--- src/rtl/pkt_decode_pkg.sv ---
// Shared types and constants for the packet frame decoder.
// ST_CSUM exists only when PKT_DECODE_CHECKSUM_EN is defined.
package pkt_decode_pkg;

  typedef enum logic [2:0] {
    ST_IDLE,
    ST_CMD,
    ST_LEN,
    ST_PAYLOAD
`ifdef PKT_DECODE_CHECKSUM_EN
    ,
    ST_CSUM
`endif
  } state_t;

  localparam logic [1:0] ERR_NONE    = 2'd0;
  localparam logic [1:0] ERR_LEN     = 2'd1;
  localparam logic [1:0] ERR_TIMEOUT = 2'd2;
  localparam logic [1:0] ERR_CSUM    = 2'd3;

  localparam logic [31:0] DEF_RESYNC_WORD = 32'h1EDC6F41;
  localparam logic [31:0] DEF_SOP_WORD    = 32'h741B8CD7;

endpackage

--- src/rtl/pkt_word_timeout.sv ---
// Idle-cycle counter between words; expires after TIMEOUT_CYCLES.
// TIMEOUT_CYCLES == 0 builds no counter and never expires.
module pkt_word_timeout #(
  parameter logic [23:0] TIMEOUT_CYCLES = 24'd1_000_000
) (
  input  logic i_clk,
  input  logic i_reset,
  input  logic i_clear,
  input  logic i_enable,
  output logic o_expire
);

  generate
    if (TIMEOUT_CYCLES == 24'd0) begin : g_off
      assign o_expire = 1'b0;
    end else begin : g_on
      logic [23:0] count;

      always_ff @(posedge i_clk or posedge i_reset) begin
        if (i_reset) begin
          count <= '0;
        end else if (i_clear) begin
          count <= '0;
        end else if (i_enable) begin
          count <= count + 24'd1;
        end
      end

      // fires during the TIMEOUT_CYCLES-th idle cycle
      assign o_expire = i_enable && !i_clear &&
                        (count == TIMEOUT_CYCLES - 24'd1);
    end
  endgenerate

endmodule

--- src/rtl/pkt_frame_decoder.sv ---
// Word-level packet decoder: SOP, command, length, payload stream.
// Define PKT_DECODE_CHECKSUM_EN to add a trailing XOR checksum word.
module pkt_frame_decoder
  import pkt_decode_pkg::*;
#(
  parameter int                DATA_W         = 32,
  parameter logic [DATA_W-1:0] RESYNC_WORD    = DATA_W'(DEF_RESYNC_WORD),
  parameter logic [DATA_W-1:0] SOP_WORD       = DATA_W'(DEF_SOP_WORD),
  parameter int                CMD_W          = 2,
  parameter int                CMD_LSB        = 24,
  parameter int                LEN_W          = 16,
  parameter logic [LEN_W-1:0]  MAX_LEN        = 16'd4096,
  parameter bit                LEN_BYTESWAP   = 1'b1,
  parameter logic [23:0]       TIMEOUT_CYCLES = 24'd1_000_000
) (
  input  logic              i_clk,
  input  logic              i_reset,
  input  logic              i_recv_word_cmd,
  input  logic [DATA_W-1:0] i_recv_word_data,
  output logic [CMD_W-1:0]  o_packet_command,
  output logic [DATA_W-1:0] o_payload_data_word,
  output logic              o_payload_word_recv,
  output logic              o_payload_last,
  output logic              o_packet_fully_decoded,
  output logic              o_packet_error,
  output logic [1:0]        o_error_code,
  output logic              o_reset,
  output logic              o_busy
);

  state_t            state;
  logic [LEN_W-1:0]  remaining;
  logic [LEN_W-1:0]  len_val;
  logic              tmo_expire;
  logic              is_resync;
`ifdef PKT_DECODE_CHECKSUM_EN
  logic [DATA_W-1:0] csum;
`endif

  assign is_resync = i_recv_word_cmd &&
                     (i_recv_word_data == RESYNC_WORD);

  // little-endian host: byte 0 of the length sits in the top byte
  always_comb begin
    len_val = i_recv_word_data[LEN_W-1:0];
    if (LEN_BYTESWAP) begin
      for (int i = 0; i < LEN_W / 8; i++) begin
        len_val[8*i +: 8] = i_recv_word_data[DATA_W-8-8*i +: 8];
      end
    end
  end

  pkt_word_timeout #(
    .TIMEOUT_CYCLES(TIMEOUT_CYCLES)
  ) u_timeout (
    .i_clk   (i_clk),
    .i_reset (i_reset),
    .i_clear (i_recv_word_cmd || state == ST_IDLE),
    .i_enable(state != ST_IDLE),
    .o_expire(tmo_expire)
  );

  always_ff @(posedge i_clk or posedge i_reset) begin
    if (i_reset) begin
      state                  <= ST_IDLE;
      remaining              <= '0;
      o_packet_command       <= '0;
      o_payload_data_word    <= '0;
      o_payload_word_recv    <= 1'b0;
      o_payload_last         <= 1'b0;
      o_packet_fully_decoded <= 1'b0;
      o_packet_error         <= 1'b0;
      o_error_code           <= ERR_NONE;
      o_reset                <= 1'b0;
      o_busy                 <= 1'b0;
`ifdef PKT_DECODE_CHECKSUM_EN
      csum                   <= '0;
`endif
    end else begin
      o_payload_word_recv    <= 1'b0;
      o_payload_last         <= 1'b0;
      o_packet_fully_decoded <= 1'b0;
      o_packet_error         <= 1'b0;
      o_reset                <= 1'b0;
      if (is_resync) begin
        state   <= ST_IDLE;
        o_busy  <= 1'b0;
        o_reset <= 1'b1;
      end else if (tmo_expire) begin
        state          <= ST_IDLE;
        o_busy         <= 1'b0;
        o_packet_error <= 1'b1;
        o_error_code   <= ERR_TIMEOUT;
      end else if (i_recv_word_cmd) begin
        unique case (state)
          ST_IDLE: begin
            if (i_recv_word_data == SOP_WORD) begin
              state  <= ST_CMD;
              o_busy <= 1'b1;
            end
          end
          ST_CMD: begin
            o_packet_command <= i_recv_word_data[CMD_LSB +: CMD_W];
            state            <= ST_LEN;
          end
          ST_LEN: begin
`ifdef PKT_DECODE_CHECKSUM_EN
            csum <= '0;
`endif
            if (len_val > MAX_LEN) begin
              state          <= ST_IDLE;
              o_busy         <= 1'b0;
              o_packet_error <= 1'b1;
              o_error_code   <= ERR_LEN;
            end else if (len_val == '0) begin
`ifdef PKT_DECODE_CHECKSUM_EN
              state <= ST_CSUM;
`else
              state                  <= ST_IDLE;
              o_busy                 <= 1'b0;
              o_packet_fully_decoded <= 1'b1;
`endif
            end else begin
              remaining <= len_val;
              state     <= ST_PAYLOAD;
            end
          end
          ST_PAYLOAD: begin
            o_payload_word_recv <= 1'b1;
            o_payload_data_word <= i_recv_word_data;
            remaining           <= remaining - LEN_W'(1);
`ifdef PKT_DECODE_CHECKSUM_EN
            csum <= csum ^ i_recv_word_data;
`endif
            if (remaining == LEN_W'(1)) begin
              o_payload_last <= 1'b1;
`ifdef PKT_DECODE_CHECKSUM_EN
              state <= ST_CSUM;
`else
              state                  <= ST_IDLE;
              o_busy                 <= 1'b0;
              o_packet_fully_decoded <= 1'b1;
`endif
            end
          end
`ifdef PKT_DECODE_CHECKSUM_EN
          ST_CSUM: begin
            state  <= ST_IDLE;
            o_busy <= 1'b0;
            if (i_recv_word_data == csum) begin
              o_packet_fully_decoded <= 1'b1;
            end else begin
              o_packet_error <= 1'b1;
              o_error_code   <= ERR_CSUM;
            end
          end
`endif
          default: begin
            state  <= ST_IDLE;
            o_busy <= 1'b0;
          end
        endcase
      end
    end
  end

endmodule

--- config.mk ---
export PLATFORM = asap7
export DESIGN_NAME = pkt_frame_decoder
export DESIGN_NICKNAME = d
export VERILOG_FILES = /design/src/rtl/pkt_decode_pkg.sv /design/src/rtl/pkt_word_timeout.sv /design/src/rtl/pkt_frame_decoder.sv
export SDC_FILE = /design/constraint.sdc
export NUM_CORES = 1
export LEC_CHECK = 0
export BUFFER_PORTS_ARGS = -buffer_cell BUFx4_ASAP7_75t_R
export CAP_MARGIN = 10
export CORE_MARGIN = 3
export CORE_UTILIZATION = 40
export CORNER = BC
export DETAILED_ROUTE_END_ITERATION = 7
export GPL_TIMING_DRIVEN = 0
export PLACE_DENSITY = 0.71
export SETUP_SLACK_MARGIN = 20.0
export SYNTH_ARGS = -nofsm -noshare
export SYNTH_HDL_FRONTEND = slang
export SYNTH_SLANG_ARGS = --single-unit
--- constraint.sdc ---
# times in ps, capacitances in fF
create_clock -name i_clk -period 290 [get_ports i_clk]
set_input_delay 14.5 -clock i_clk [delete_from_list [all_inputs] [get_ports i_clk]]
set_output_delay 14.5 -clock i_clk [all_outputs]
set_load 5 [all_outputs]
--- asap7_excerpts/config.mk ---
# Some lines of asap7/config.mk
# A value set with ?= is a default, which the design's own settings replace.
export DONT_USE_CELLS          = *x1p*_ASAP7* *xp*_ASAP7*
export DONT_USE_CELLS          += SDF* ICG*
export IO_PLACER_H             ?= M4
export IO_PLACER_V             ?= M5
export MIN_ROUTING_LAYER       ?= M2
export MIN_CLK_ROUTING_LAYER   ?= M4
export MAX_ROUTING_LAYER       ?= M7
--- asap7_excerpts/tech.lef ---
# Some lines of asap7/lef/asap7_tech_1x_201209.lef
LAYER M1
  TYPE ROUTING ;
  DIRECTION VERTICAL ;
  PITCH 0.036 ;
  WIDTH 0.018 ;
END M1
LAYER M2
  TYPE ROUTING ;
  DIRECTION HORIZONTAL ;
  WIDTH 0.018 ;
  PITCH 0.045 0.036 ;
END M2
LAYER M3
  TYPE ROUTING ;
  DIRECTION VERTICAL ;
  PITCH 0.036 ;
  WIDTH 0.018 ;
END M3
LAYER M4
  TYPE ROUTING ;
  DIRECTION HORIZONTAL ;
  PITCH 0.048 ;
  WIDTH 0.024 ;
END M4
LAYER M5
  TYPE ROUTING ;
  DIRECTION VERTICAL ;
  PITCH 0.048 ;
  WIDTH 0.024 ;
END M5
LAYER M6
  TYPE ROUTING ;
  DIRECTION HORIZONTAL ;
  PITCH 0.064 ;
  WIDTH 0.032 ;
END M6
LAYER M7
  TYPE ROUTING ;
  DIRECTION VERTICAL ;
  PITCH 0.064 ;
  WIDTH 0.032 ;
  TYPE ROUTING ;
  DIRECTION VERTICAL ;
END M7
# Some lines of asap7/lef/asap7sc7p5t_28_R_1x_220121a.lef
SITE asap7sc7p5t
  CLASS CORE ;
  SIZE 0.054 BY 0.270 ;
END asap7sc7p5t
--- asap7_excerpts/setRC.tcl ---
# Some lines of asap7/setRC.tcl
# kohm/um and fF/um, for estimates until the routed wires are extracted.
set_layer_rc -layer M2 -resistance 4.62311E-02 -capacitance 1.84542E-01
set_layer_rc -layer M3 -resistance 3.63251E-02 -capacitance 1.53955E-01
set_layer_rc -layer M4 -resistance 2.03083E-02 -capacitance 1.89434E-01
set_layer_rc -layer M5 -resistance 1.93005E-02 -capacitance 1.71593E-01
set_layer_rc -layer M6 -resistance 1.18619E-02 -capacitance 1.76146E-01
set_layer_rc -layer M7 -resistance 1.25311E-02 -capacitance 1.47030E-01
set_wire_rc -signal -resistance 3.23151E-02 -capacitance 1.73323E-01
set_wire_rc -clock -resistance 5.13971E-02 -capacitance 1.44549E-01
--- asap7_excerpts/cells.lib ---
/* Excerpt of the cell library that the flow read, with its values unchanged. It holds, for a
   selection of cell families, the type with the most total area after synthesis of run 1. Some
   cells of the worst setup path after layout of run 1 are included. Some of that path's arcs have
   their delay table, in full. Units and nominal conditions, the same in each file, are given once.
   Everything else is left out. */
/* asap7/lib/NLDM/asap7sc7p5t_INVBUF_RVT_FF_nldm_220122.lib.gz */
library (asap7sc7p5t_INVBUF_RVT_FF_nldm_211120) {
  delay_model : table_lookup;
  capacitive_load_unit (1,ff);
  leakage_power_unit : "1pW";
  time_unit : "1ps";
  voltage_unit : "1V";
  nom_temperature : 0;
  nom_voltage : 0.77;
  operating_conditions (PVT_0P77V_0C) {
    process : 1;
    temperature : 0;
    voltage : 0.77;
  }
  cell (INVx1_ASAP7_75t_R) {
    area : 0.04374;
    leakage_power () {
      value : 32.6162;
    }
    pin (Y) {
      direction : output;
      function : "!A";
    }
    pin (A) {
      direction : input;
      capacitance : 0.683716;
    }
  }
}
/* asap7/lib/NLDM/asap7sc7p5t_OA_RVT_FF_nldm_211120.lib.gz */
library (asap7sc7p5t_OA_RVT_FF_nldm_211120) {
  cell (OA21x2_ASAP7_75t_R) {
    area : 0.10206;
    leakage_power () {
      value : 118.393;
    }
    pin (Y) {
      direction : output;
      function : "(A1 * B) + (A2 * B)";
    }
    pin (A1) {
      direction : input;
      capacitance : 0.618357;
    }
    pin (A2) {
      direction : input;
      capacitance : 0.64849;
    }
    pin (B) {
      direction : input;
      capacitance : 0.636321;
    }
  }
}
/* asap7/lib/NLDM/asap7sc7p5t_SIMPLE_RVT_FF_nldm_211120.lib.gz */
library (asap7sc7p5t_SIMPLE_RVT_FF_nldm_250407) {
  lu_table_template (delay_template_7x7) {
    variable_1 : input_net_transition;
    variable_2 : total_output_net_capacitance;
  }
  cell (OR2x2_ASAP7_75t_R) {
    area : 0.08748;
    cell_leakage_power : 106.799;
    leakage_power () {
      value : 106.799;
    }
    pin (Y) {
      direction : output;
      function : "(A) + (B)";
    }
    pin (A) {
      direction : input;
      capacitance : 0.574119;
    }
    pin (B) {
      direction : input;
      capacitance : 0.572042;
    }
  }
  cell (OR5x1_ASAP7_75t_R) {
    area : 0.11664;
    pin (Y) {
      direction : output;
      function : "(A) + (B) + (C) + (D) + (E)";
      timing () {
        related_pin : "C";
        timing_sense : positive_unate;
        timing_type : combinational;
        cell_fall (delay_template_7x7) {
          index_1 ("5, 10, 20, 40, 80, 160, 320");
          index_2 ("0.72, 1.44, 2.88, 5.76, 11.52, 23.04, 46.08");
          values ( \
            "29.7342, 32.9143, 38.0693, 46.563, 61.2939, 88.5743, 141.993", \
            "30.6795, 33.8577, 39.0094, 47.5047, 62.2355, 89.54, 142.947", \
            "32.4741, 35.6496, 40.7989, 49.2955, 64.0319, 91.3211, 144.733", \
            "35.7405, 38.9704, 44.1566, 52.6885, 67.4474, 94.7496, 148.139", \
            "40.6715, 43.9765, 49.3429, 58.0988, 73.124, 100.549, 154.001", \
            "48.8954, 52.3934, 57.9426, 66.8773, 82.0493, 109.69, 163.447", \
            "62.9215, 66.7393, 72.7266, 82.1166, 97.534, 125.382, 179.063" \
          );
        }
      }
    }
    pin (A) {
      direction : input;
      capacitance : 0.56734;
    }
    pin (B) {
      direction : input;
      capacitance : 0.522478;
    }
    pin (C) {
      direction : input;
      capacitance : 0.520474;
    }
    pin (D) {
      direction : input;
      capacitance : 0.52088;
    }
    pin (E) {
      direction : input;
      capacitance : 0.561649;
    }
  }
  cell (XOR2x2_ASAP7_75t_R) {
    area : 0.16038;
    pin (Y) {
      direction : output;
      function : "(A * !B) + (!A * B)";
      timing () {
        related_pin : "A";
        timing_sense : non_unate;
        timing_type : combinational;
        cell_rise (delay_template_7x7) {
          index_1 ("5, 10, 20, 40, 80, 160, 320");
          index_2 ("1.44, 2.88, 5.76, 11.52, 23.04, 46.08, 92.16");
          values ( \
            "23.4709, 26.0977, 30.5693, 38.6187, 54.0005, 84.4399, 145.205", \
            "24.9618, 27.5928, 32.0635, 40.1134, 55.4939, 85.9426, 146.701", \
            "27.5547, 30.1879, 34.6614, 42.7134, 58.1006, 88.5449, 149.304", \
            "31.3886, 34.001, 38.463, 46.5056, 61.9142, 92.3565, 153.093", \
            "37.0121, 39.6316, 44.0942, 52.1406, 67.5065, 97.9539, 158.701", \
            "45.4209, 48.0438, 52.5235, 60.5976, 75.9754, 106.402, 167.142", \
            "58.165, 60.816, 65.3113, 73.4073, 88.825, 119.302, 180.009" \
          );
        }
      }
    }
    pin (A) {
      direction : input;
      capacitance : 0.995826;
    }
    pin (B) {
      direction : input;
      capacitance : 1.08174;
    }
  }
}
/* asap7/lib/NLDM/asap7sc7p5t_SEQ_RVT_FF_nldm_220123.lib */
library (asap7sc7p5t_SEQ_RVT_FF_nldm_220123) {
  lu_table_template (delay_template_7x7) {
    variable_1 : input_net_transition;
    variable_2 : total_output_net_capacitance;
  }
  cell (DFFASRHQNx1_ASAP7_75t_R) {
    area : 0.37908;
    leakage_power () {
      value : 190.671;
    }
    pin (QN) {
      direction : output;
      function : "IQN";
      timing () {
        related_pin : "CLK";
        timing_sense : non_unate;
        timing_type : rising_edge;
        cell_fall (delay_template_7x7) {
          index_1 ("5, 10, 20, 40, 80, 160, 320");
          index_2 ("0.72, 1.44, 2.88, 5.76, 11.52, 23.04, 46.08");
          values ( \
            "36.5224, 40.4407, 46.7566, 56.3899, 71.9257, 99.6584, 153.253", \
            "38.0546, 41.9779, 48.2945, 57.9249, 73.4601, 101.169, 154.744", \
            "40.8568, 44.7739, 51.0991, 60.73, 76.2625, 103.966, 157.508", \
            "45.0069, 48.9207, 55.2367, 64.8754, 80.4174, 108.155, 161.747", \
            "50.5199, 54.4289, 60.7485, 70.3828, 85.9414, 113.695, 167.257", \
            "57.7569, 61.6462, 67.9493, 77.5765, 93.1119, 120.851, 174.49", \
            "66.8251, 70.6945, 76.9778, 86.5942, 102.135, 129.85, 183.41" \
          );
        }
      }
    }
    pin (CLK) {
      direction : input;
      capacitance : 0.503152;
    }
    pin (D) {
      direction : input;
      capacitance : 0.623429;
    }
    pin (RESETN) {
      direction : input;
      capacitance : 0.802909;
    }
    pin (SETN) {
      direction : input;
      capacitance : 1.16446;
    }
    ff (IQN,IQNN) {
      clear : "!SETN";
      clocked_on : "CLK";
      next_state : "!D";
      preset : "!RESETN";
    }
  }
}
======== Use of the excerpt's cells after synthesis of run 1 ========
cells by type
  cell type         number  area of all instances (um^2)
  DFFASRHQNx1       84      31.843
  OA21x2            42      4.287
  OR2x2             40      3.499
  INVx1             72      3.149
  XOR2x2            7       1.123
  OR5x1             4       0.467
  other types (30)  202     20.339
  total             451     64.706

======== Slew, load and delay along the final worst setup path of run 1 ========
With extracted wires. A load is pins plus wire; the timer also models wire resistance, so a delay can differ from the table's value at that load.
start of the path
  path kind ............................... reg-to-reg
  launch clock arrival .................... 48.1 ps
arcs
  cell type    arc        edge in and out  wire delay to the input (ps)  slew at the input (ps)  fanout  load (fF)  arc delay (ps)  arrival at the output (ps)
  DFFASRHQNx1  CLK -> QN  rise -> fall     0.0                           18.7                    3       3.10       51.3            99.5
  OR5x1        C -> Y     fall -> fall     0.3                           28.5                    2       1.67       37.9            137.6
  OR3x1        A -> Y     fall -> fall     0.1                           16.8                    4       3.68       29.9            167.6
  OR3x2        B -> Y     fall -> fall     0.2                           24.0                    7       5.89       35.6            203.4
  OR3x1        A -> Y     fall -> fall     0.7                           22.5                    4       3.50       30.7            234.8
  OR4x1        A -> Y     fall -> fall     0.7                           23.3                    2       1.74       30.1            265.6
  XOR2x2       A -> Y     fall -> rise     0.1                           15.9                    1       1.26       26.1            291.8
  AND2x4       B -> Y     rise -> rise     0.1                           8.5                     1       0.88       13.3            305.3
end of the path
  arrival ................................. 305.4 ps
  required time ........................... 326.7 ps
  path slack .............................. 21.3 ps

==> results of run 1 <==
[kinds of logic (layout without fill, tap and decap cells)]
kind of cell | after synthesis | after routing | synth area share, %
and+or+nand+nor | 158 | 158 | 22.8
xor gates and xnor gates | 10 | 10 | 2.48
AOI/OAI and AO/OA | 107 | 107 | 18.4
buffers and inverters | 91 | 230 | 7.05
other | 1 | 84 | 0.0676
DFF | 84 | 84 | 49.2
[what timing repair did]
item | in CTS | in global routing
setup buffers | 3 | 1
hold buffers | 43 | 0
gates resized for setup | 1 | 1
pin swaps | 1 | 0
setup endpoints to repair | 6 | 2
endpoints found under the hold margin | 66 | 0
[area by class of cell]
cell class / count / area (um^2) / share of cell area [%]
sequential: 84 / 31.8 / 37.6
multi-input combinational: 275 / 28.3 / 33.4
timing repair buffer: 123 / 11.7 / 13.8
tie: 84 / 3.67 / 4.34
inverter: 73 / 3.24 / 3.82
tap: 92 / 2.68 / 3.17
clock buffer: 12 / 1.40 / 1.65
buffer: 18 / 1.37 / 1.62
clock inverter: 4 / 0.569 / 0.671
[sequential cells by signal (all words and copies together) (netlist names)]
register	count
o_payload_data_word	32
u_timeout.g_on.count	24
remaining	16
o_error_code	2
o_packet_command	2
state	2
o_busy	1
o_packet_error	1
o_packet_fully_decoded	1
o_payload_last	1
o_payload_word_recv	1
o_reset	1
[worst max-delay path: cells and delay by family (launching register included)]
kind,cells,cell delay (ps)
simple gates,6,177
flops,1,51
xor+xnor,1,26
[cell usage after synthesis, types with 7 or more instances]
library cell / n
DFFASRHQNx1: 84
INVx1: 72
OA21x2: 42
OR2x2: 40
AND3x1: 29
AO21x1: 24
OR3x1: 18
NAND2x1: 16
AND2x2: 15
BUFx2: 15
AND4x1: 11
AOI21x1: 10
OAI21x1: 9
OR4x1: 8
AND5x1: 7
XOR2x2: 7
[power breakdown]
part	leakage (nW)	switching, mW	internal, mW	total, mW
logic	31.9	0.542	0.473	1.02
registers	9.46	0.0802	0.585	0.665
clock network	1.38	0.160	0.127	0.287
total	42.8	0.782	1.19	1.97
[worst max path at each step]
stage / depth (start not counted) / end / startpoint
after global placement: 7 / u_timeout.g_on.count[23]$_DFF_PP0_ / u_timeout.g_on.count[0]$_DFF_PP0_
after floorplan: 7 / u_timeout.g_on.count[23]$_DFF_PP0_ / u_timeout.g_on.count[0]$_DFF_PP0_
after CTS: 7 / u_timeout.g_on.count[23]$_DFF_PP0_ / u_timeout.g_on.count[2]$_DFF_PP0_
after global routing: 7 / u_timeout.g_on.count[23]$_DFF_PP0_ / u_timeout.g_on.count[2]$_DFF_PP0_
final: 7 / u_timeout.g_on.count[23]$_DFF_PP0_ / u_timeout.g_on.count[2]$_DFF_PP0_
after detailed placement: 7 / u_timeout.g_on.count[23]$_DFF_PP0_ / u_timeout.g_on.count[0]$_DFF_PP0_
[layer usage]
layer	GRT usage (%)	wire [um]	vias up
M7	0	0	-
M6	0	0	0
M5	1.91	57	0
M4	3.72	244	49
M3	10.8	741	324
M2	11.1	545	2818
M1	-	-	1870
==> key figures, run 1 <==
GRT
  • Largest net degree at the start of global routing: 42
  • First-pass GRT wire length: about 2500 um
  • GRT Overall Usage: under 10%
  • Number of global-route vias before repair: 4,733
  • Grt ovf: 0

Placed design
  • Placed wire-length estimate: about 1200 um
  • IO Port Bufs: 74
  • GPL Wtd Cong: roughly 0.56
  • # placed instances: about 700
  • Post-Place Cell Area: around 80 um^2
  • Setup slack at placement: 5.55 ps

Setup path
  • Crit-path max cell delay: 51 ps
  • Crit-path max FO: 7
  • CP arrival: ~300 ps
  • Crit-path most repeated cell: OR3x1
  • Critical Path Slowest Stage Cell: DFFASRHQNx1
  • Req. time, crit path: 327 ps
  • R2R depth: 7
  • Critical R2R Launch: u_timeout.g_on.count[2]$_DFF_PP0_
  • Crit path cell chain: OR5x1 > OR3x1 > OR3x2 > OR3x1 > OR4x1 > XOR2x2 > AND2x4
  • R2r endpoint: u_timeout.g_on.count[23]$_DFF_PP0_
  • Critical path class: reg2reg
  • Critical Path Sink Type: register
  • CP startpoint kind: register
  • R2R Setup Slk: 21 ps

Timing
  • Worst-Margin Slew: 76.8 ps
  • Max Slew Vio Count: 0
  • Final Skew: ~3.7 ps
  • Final setup fails: 0
  • Final hold violations: 0
  • Fmax: ~3700 MHz
  • Fin crit share: 92.7%
  • Hold_ws: roughly 4.2 ps
  • Setup TNS: 0 ps
  • Max-slew headroom: 76.0%
  • Final min period: 269 ps
  • RSZ-0062 raised after global routing: yes
  • Final setup margin: 21.3 ps

Power
  • Design Power: 1.97 mW
  • Pwr Density: about 23,000 mW/mm^2
  • Leak: ~43 nW
  • Worst ir drop on vdd: 5050 uV

Clock network
  • Clock Pin Slew Worst Setup and Hold Paths: ~20 ps
  • Root buf cell: BUFx4
  • Sink Count: between 80 and 90
  • CTS Buffer Depth: 2
  • CTS Buf Count: 9
  • Worst skew pair latency: between 40 and 50 ps
  • CTS tree: built
  • Htree depth: 3

Floorplanning
  • Die Area: roughly 350 um^2
  • Std cell rows: between 40 and 50
  • Chip height: ~19 um
  • Starting density of the core: between 40% and 50%
  • Die Wd: 18.7 um
  • I/O Pins: 77
  • Core area: roughly 160 um^2

Routing
  • Vias: 5,061
  • Post-detailed-route count of antenna-violating nets: 0
  • DRT Pass-1 Iters: 4
  • DR WL/cell: about 2.1 um
  • Via density: between 6 and 7
  • DRC viols: 0
  • Final wirelength: around 1600 um
  • Iteration-0 DRC Markers: ~120

Synthesis
  • Yosys Warn Count: 1
  • Sequential-to-total area share from yosys stat: between 40% and 50%
  • Synth top area cells: DFFASRHQNx1 49%, OA21x2 6.6%, OR2x2 5.4%
  • Yosys reg bits: 84
  • Syn Inst Count: between 400 and 500
  • Synth top area share: just under 50%
  • Synth Cell Area: 64.7 um^2
  • Cell accounting for the most synthesized area: DFFASRHQNx1
  • Synth Flop Type: DFFASRHQNx1
  • Avg Inst Size Synth: 0.143 um^2
  • Yosys cell types: 36
  • FFs w/ async S/R, synth: 100%

Final layout
  • Antenna Cells: 0
  • Nets: between 700 and 800
  • Filler Cells Inserted: 787
  • Final core utilization: 53.7%
  • Non-Filler Instances: 765
  • Most frequent cells in the layout: 84 x DFFASRHQNx1, 84 x TIEHIx1, 83 x BUFx4
  • Post-route cell area: 84.7 um^2
  • Share of layout cells above drive strength 1: 40.9%
  • Layout area overhead: 30.9%

Run status
  • Status: completed

Min path
  • Worst hold-check path type: in2async

Flow run
  • Max-cap violations: 0
Note: power is estimated with default switching activity, not from simulation.
==> run 2, diff against run 1 <==
--- a/config.mk
+++ b/config.mk
@@ -5,14 +5,13 @@
 export SDC_FILE = /design/constraint.sdc
 export NUM_CORES = 1
 export LEC_CHECK = 0
-export BUFFER_PORTS_ARGS = -buffer_cell BUFx4_ASAP7_75t_R
 export CAP_MARGIN = 10
 export CORE_MARGIN = 3
 export CORE_UTILIZATION = 40
 export CORNER = BC
 export DETAILED_ROUTE_END_ITERATION = 7
-export GPL_TIMING_DRIVEN = 0
-export PLACE_DENSITY = 0.71
+export DONT_BUFFER_PORTS = 1
+export PLACE_DENSITY = 0.67
 export SETUP_SLACK_MARGIN = 20.0
 export SYNTH_ARGS = -nofsm -noshare
 export SYNTH_HDL_FRONTEND = slang
==> constraint.sdc (replaced) <==
# times in ps, capacitances in fF
create_clock -name i_clk -period 320 [get_ports i_clk]
set_input_delay 16 -clock i_clk [delete_from_list [all_inputs] [get_ports i_clk]]
set_output_delay 16 -clock i_clk [all_outputs]
set_load 5 [all_outputs]
==> run 2 against run 1 <==
Net effect: worst hold slack got worse by 1.5 ps; global-route usage about the same; clock skew increased by 0.31 ps; first-iteration DRC count decreased by 12%; final area decreased by 5.4%; final cell count decreased by 3.7%; routed wire length increased by 3.4%; sequential cell count unchanged; clock-buffer cell count increased by 1; critical endpoint unchanged.
==> key figures, run 2 (synthesized netlist as in run 1, its figures left out) <==
GRT
  • M2 usage: 10.9% (-0.24 points)
  • M3 Usage GRT: 10.8% (-0.034 points)
  • Largest net degree at the start of global routing: 44 (+4.8%)
  • Number of global-route vias before repair: 4,467 (-5.6%)
  • First-pass GRT wire length: 2460 um (-1.2%)
  • M4 Track Usage GR: 4.29% (+0.57 points)
  • GRT Overall Usage: 5.66% (+0.038 points)
  • Gr busiest metal: M2
  • Grt ovf: 0 (unchanged)

Routing
  • Vias: 5,002 (-1.2%)
  • Final wirelength: 1640 um (+3.4%)
  • DRC viols: 0 (unchanged)
  • DRT Pass-1 Iters: 4 (unchanged)
  • Via density: 6.79 (+2.6%)
  • Post-detailed-route count of antenna-violating nets: 0 (unchanged)
  • Iteration-0 DRC Markers: 109 (-12%)
  • DR WL/cell: 2.23 um (+7.3%)

Timing
  • Max-slew headroom: 75.3% (-0.75 points)
  • Final Skew: 4.05 ps (+0.309 ps)
  • Fmax: 3490 MHz (-6.2%)
  • Final setup margin: 33.6 ps (+12.3 ps)
  • Worst-Margin Slew: 79.2 ps (+2.39 ps)
  • Final setup fails: 0 (unchanged)
  • Final min period: 286 ps (+17.7 ps)
  • Setup TNS: 0 ps (unchanged)
  • RSZ-0062 raised after global routing: no
  • Hold_ws: 2.68 ps (-1.47 ps)
  • Fin crit share: 89.5% (-3.1 points)
  • Max Slew Vio Count: 0 (unchanged)
  • Final hold violations: 0 (unchanged)

Floorplanning
  • Chip height: 18.7 um (unchanged)
  • Std cell rows: 46 (unchanged)
  • Die Wd: 18.7 um (unchanged)
  • Core area: 158 um^2 (unchanged)
  • I/O Pins: 77 (unchanged)
  • Starting density of the core: 41.1% (unchanged)
  • Die Area: 350 um^2 (unchanged)

Placed design
  • IO Port Bufs: 0 (-100%)
  • # placed instances: 614 (-13%)
  • GPL Wtd Cong: 0.577 (+2.2%)
  • Setup slack at placement: 36.1 ps (+30.5 ps)
  • Placed wire-length estimate: 1140 um (-5.3%)

Setup path
  • Top delay family on crit path: simple AND/OR/NAND/NOR gates
  • R2R Setup Slk: 34 ps (+12 ps)
  • Crit-path max FO: 7 (unchanged)
  • Critical Path Start: u_timeout.g_on.count[0]$_DFF_PP0_
  • Crit path cell chain: OR5x1 > OR3x1 > OR3x2 > OR3x1 > OR4x1 > XOR2x2 > AND2x4
  • R2r endpoint: u_timeout.g_on.count[23]$_DFF_PP0_
  • Crit-path max cell delay: 56 ps (+5 ps)
  • Critical Path Slowest Stage Cell: DFFASRHQNx1
  • R2R depth: 7 (unchanged)
  • Crit-path most repeated cell: OR3x1
  • Critical Path Sink Type: register
  • Critical path class: reg2reg
  • Critical R2R Launch: u_timeout.g_on.count[0]$_DFF_PP0_
  • CP arrival: 322 ps (+17 ps)
  • Req. time, crit path: 356 ps (+29 ps)
  • WP buf/inv: 0 (unchanged)
  • CP startpoint kind: register

Power
  • Pwr Density: 21,100 mW/mm^2 (-9.0%)
  • Leak: 39.0 nW (-8.8%)
  • Worst ir drop on vdd: 4370 uV (-13%)

Clock network
  • Clock Pin Slew Worst Setup and Hold Paths: 21 ps (+2 ps)
  • Htree depth: 3 (unchanged)
  • CTS Buf Count: 9 (unchanged)
  • Root buf cell: BUFx4
  • CTS Buffer Depth: 2 (unchanged)
  • Worst skew pair latency: 49 ps (about the same)
  • CTS tree: built
  • Sink Count: 84 (unchanged)

Final layout
  • Final core utilization: 50.8% (-2.9 points)
  • Most frequent cells in the layout: 105 x BUFx2, 84 x DFFASRHQNx1, 84 x TIEHIx1
  • Largest regs: o_payload_data_word: 32 flops, u_timeout.g_on.count: 24 flops, remaining: 16 flops
  • Share of layout cells above drive strength 1: 38.1% (-2.7 points)
  • Antenna Cells: 0 (unchanged)
  • Largest register by flop count: o_payload_data_word
  • Max reg flops: 32 (unchanged)
  • Nets: 675 (-4.0%)
  • Most common cell after layout, fill and taps aside: BUFx2
  • Layout area overhead: 23.8%
  • Non-Filler Instances: 737 (-3.7%)

Min path
  • Worst hold-check path type: in2async

Run status
  • Status: completed

Flow run
  • Max-cap violations: 0 (unchanged)
run 2: cell count changes in the layout (fill, tap and decap cells not counted), moves of 2 or more:
cell     before  now
BUFx16f       2    0
BUFx2        58  105
BUFx4        83    9
INVx3         2    0
run 2: layer usage:
layer | vias to the layer above | wire length (um)
M1 | 1814 | -
M2 | 2747 | 538
M3 | 385 | 762
M4 | 56 | 285
M5 | 0 | 57
M6 | 0 | 0
M7 | - | 0
run 2: how the worst max path moves through the flow:
stage	end	depth (start not counted)	slack, ps
floorplan	u_timeout.g_on.count[23]$_DFF_PP0_	7	48
global placement	u_timeout.g_on.count[23]$_DFF_PP0_	7	41
detailed placement	u_timeout.g_on.count[23]$_DFF_PP0_	7	36
CTS	remaining[6]$_DFFE_PP0P_	9	25
global route	u_timeout.g_on.count[23]$_DFF_PP0_	7	26
finish	u_timeout.g_on.count[23]$_DFF_PP0_	7	34
run 2: worst min-delay path: stages:
cell and delay [ps]:
BUFx2 10, BUFx2 12, BUFx2 13, INVx2 21
run 2: final cells by class:
type / count / area, um^2
fillers: 776 / 77.5
multi-input cells: 275 / 28.3
repair buffers: 113 / 8.41
well taps: 92 / 2.68
inverters: 73 / 3.22
clock inverters: 3 / 0.292
tie cells: 84 / 3.67
clock buffers: 13 / 1.74
flip-flops and latches: 84 / 31.8
run 2: repair_timing:
action / CTS / global route
resized for setup: 0 / 0
setup buffers: 0 / 2
endpoints found under the hold margin: 97 / 9
setup endpoints to repair: 0 / 3
hold buffers: 96 / 9
run 2: through the flow:
step | total power, mW | cell area (um^2)
after floorplan | 1.27 | 68.3
after global placement | 1.32 | 70.3
after detailed placement | 1.33 | 70.3
after CTS | 1.68 | 79.3
after global routing | 1.75 | 80.1
final | 1.69 | 80.1
run 2: power by group:
group | switching (mW) | internal (mW) | leakage, nW
Sequential | 0.0865 | 0.530 | 9.46
Combinational | 0.462 | 0.327 | 27.9
Clock | 0.144 | 0.144 | 1.67
==> run 3, diff against run 2 <==
--- a/config.mk
+++ b/config.mk
@@ -6,12 +6,14 @@
 export NUM_CORES = 1
 export LEC_CHECK = 0
 export CAP_MARGIN = 10
-export CORE_MARGIN = 3
+export CORE_ASPECT_RATIO = 0.5
+export CORE_MARGIN = 0.5
 export CORE_UTILIZATION = 40
 export CORNER = BC
 export DETAILED_ROUTE_END_ITERATION = 7
 export DONT_BUFFER_PORTS = 1
 export PLACE_DENSITY = 0.67
+export RECOVER_POWER = 25
 export SETUP_SLACK_MARGIN = 20.0
 export SYNTH_ARGS = -nofsm -noshare
 export SYNTH_HDL_FRONTEND = slang
==> run 3 against run 2 <==
Net effect: core utilization decreased by 1.1 points; clock power decreased by 10%; global-route usage up 3.5 points; sequential power shrank 1%; sequential cell count stayed put; worst hold slack worse by 1.4 ps; combinational power about the same; sequential share of layout area up 0.34 points; clock-buffer cell count down 4; critical path type unchanged; largest cell class unchanged; highest routed layer unchanged.
==> key figures, run 3 (synthesized netlist as in run 1, its figures left out) <==
Run status
  • Status: completed

Setup path
  • Req. time, crit path: 356 ps (about the same)
  • Critical path class: reg2reg
  • CP startpoint kind: register
  • R2R depth: 9 (+2)
  • Crit-path max FO: 13 (+6)
  • Critical Path Sink Type: register
  • Critical R2R Launch: state[1]$_DFFE_PP0P_
  • R2r endpoint: remaining[4]$_DFFE_PP0P_
  • R2R Setup Slk: 34 ps (about the same)
  • CP arrival: 322 ps (about the same)

Min path
  • WHS Endpoint: o_payload_data_word[7]$_DFFE_PP0P_
  • Hold_sp: i_recv_word_data[7]
  • Worst Hold Depth: 4
  • Worst hold-check path type: in2reg

Placed design
  • Post-Place Cell Area: 69.6 um^2 (-0.87%)
  • GPL Wtd Cong: 0.577 (+0.12%)
  • Placed wire-length estimate: 896 um (-21%)
  • IO Port Bufs: 0 (unchanged)

Routing
  • Via density: 6.90 (+1.7%)
  • M4 wire length: 127 um (-55%)
  • Final wirelength: 1400 um (-15%)
  • Post-detailed-route count of antenna-violating nets: 0 (unchanged)
  • Vias: 4,866 (-2.7%)
  • DRC viols: 0 (unchanged)
  • DR WL/cell: 1.98 um (-11%)
  • WL M2: 518 um (-3.7%)
  • DRT Pass-1 Iters: 4 (unchanged)
  • M3 WL: 691 um (-9.3%)
  • Iteration-0 DRC Markers: 130 (+19%)

Clock network
  • CTS Buf Count: 9 (unchanged)
  • Post-CTS sizing: 0 (unchanged)
  • CTS tree: built
  • Clock Pin Slew Worst Setup and Hold Paths: 23 ps (about the same)
  • Setup Buffers After CTS: 0 (unchanged)
  • Htree depth: 3 (unchanged)
  • Worst skew pair latency: 50 ps (about the same)
  • Root buf cell: BUFx4
  • Sink Count: 84 (unchanged)
  • CTS Buffer Depth: 2 (unchanged)

Final layout
  • Antenna Cells: 0 (unchanged)
  • Nets: 669 (-0.89%)
  • Layout area overhead: 22.8%
  • Most common cell after layout, fill and taps aside: BUFx2
  • Share of layout cells above drive strength 1: 37.6% (-0.58 points)
  • Max reg flops: 32 (unchanged)
  • Largest register by flop count: o_payload_data_word
  • Most frequent cells in the layout: 101 x BUFx2, 84 x DFFASRHQNx1, 84 x TIEHIx1
  • Largest regs: o_payload_data_word: 32 flops, u_timeout.g_on.count: 24 flops, remaining: 16 flops
  • Post-route cell area: 79.4 um^2 (-0.86%)

Floorplanning
  • Std cell rows: 33 (-28%)
  • Die Area: 190 um^2 (-46%)
  • Core area: 160 um^2 (+1.4%)
  • I/O Pins: 77 (unchanged)
  • Die Wd: 19.0 um (+1.4%)
  • Starting density of the core: 40.5% (-0.55 points)
  • Chip height: 9.99 um (-47%)

GRT
  • M2 usage: 21.0% (+10 points)
  • GRT Overall Usage: 9.20% (+3.5 points)
  • Grt ovf: 0 (unchanged)
  • M4 Track Usage GR: 2.53% (-1.8 points)
  • M3 Usage GRT: 18.9% (+8.1 points)
  • Largest net degree at the start of global routing: 85 (+93%)
  • First-pass GRT wire length: 2210 um (-10%)
  • Gr busiest metal: M2
  • Number of global-route vias before repair: 4,495 (+0.63%)

Timing
  • Fmax: 3490 MHz (+0.11%)
  • Final setup fails: 0 (unchanged)
  • Worst-Margin Slew: 278 ps (+199 ps)
  • Final min period: 286 ps (-0.301 ps)
  • Final Skew: 4.28 ps (+0.233 ps)
  • Setup TNS: 0 ps (unchanged)
  • Fin crit share: 89.4% (-0.094 points)
  • Max Slew Vio Count: 0 (unchanged)
  • RSZ-0062 raised after global routing: no
  • Max-slew headroom: 13.1% (-62 points)
  • Final hold violations: 0 (unchanged)

Flow run
  • Max-cap violations: 0 (unchanged)

Power
  • Leak: 38.5 nW (-1.3%)
  • Pwr Density: 20,800 mW/mm^2 (-1.4%)
  • Worst ir drop on vdd: 5000 uV (+14%)
## run 3: cell count changes in the layout (fill, tap and decap cells not counted), sizes merged
cell / change
BUF: -10
CKINVDC: +4
## run 3: power breakdown
| group | total [mW] | switching (mW) | leakage (nW) | internal (mW) |
|---|---|---|---|---|
| logic | 0.786 | 0.460 | 27.7 | 0.326 |
| clock network | 0.259 | 0.170 | 1.34 | 0.0892 |
| registers | 0.611 | 0.0795 | 9.46 | 0.531 |
| total | 1.66 | 0.709 | 38.5 | 0.947 |
## run 3: metrics by stage
stage,setup slack [ps],power [mW],utilization (%),instances,hold slack (ps)
finish,33.9,1.66,49.7,705,1.27
global route,23.6,1.71,49.7,705,0.0527
CTS,34.9,1.65,49.6,701,0.00350
detailed placement,38.0,1.32,43.6,589,18.2
global placement,41.2,1.32,43.6,589,18.1
floorplan,47.8,1.27,-,534,17.0
## run 3: what timing repair did
| item | 4_1_cts | 5_1_grt |
|---|---|---|
| hold buffers | 96 | 4 |
| setup endpoints to repair | 0 | 0 |
| hold endpoints to repair | 140 | 4 |
## run 3: worst max path at each step
stage / start / endpoint / slack [ps] / cells after the start
floorplan: u_timeout.g_on.count[0]$_DFF_PP0_ / u_timeout.g_on.count[23]$_DFF_PP0_ / 48 / 7
global placement: u_timeout.g_on.count[0]$_DFF_PP0_ / u_timeout.g_on.count[23]$_DFF_PP0_ / 41 / 7
detailed placement: u_timeout.g_on.count[0]$_DFF_PP0_ / u_timeout.g_on.count[23]$_DFF_PP0_ / 38 / 7
CTS: u_timeout.g_on.count[0]$_DFF_PP0_ / u_timeout.g_on.count[23]$_DFF_PP0_ / 35 / 7
global route: state[1]$_DFFE_PP0P_ / remaining[4]$_DFFE_PP0P_ / 24 / 9
finish: state[1]$_DFFE_PP0P_ / remaining[4]$_DFFE_PP0P_ / 34 / 9
## run 3: final cells by class
cell class | instances | area, um^2
fillers | 801 | 80.3
clock buffers | 9 | 0.919
inverters | 73 | 3.22
clock inverters | 7 | 1.65
multi-input cells | 275 | 28.3
well taps | 66 | 1.92
repair buffers | 107 | 7.95
flip-flops and latches | 84 | 31.8
tie cells | 84 | 3.67
## run 3: worst max-delay path, stage by stage, from the launching register on
cell and delay, ps:
DFFASRHQNx1 46, INVx1 23, NAND2x1 15, OR4x1 38, OR3x1 23, AND5x1 44
BUFx3 34, OA21x2 18, OAI22x1 9, BUFx2 17
## run 3: layer usage
layer / share of wire, % / vias to the layer above
M1: - / 1802
M2: 37 / 2681
M3: 49 / 302
M4: 9.1 / 81
M5: 4.4 / 0
M6: 0 / 0
M7: 0 / -
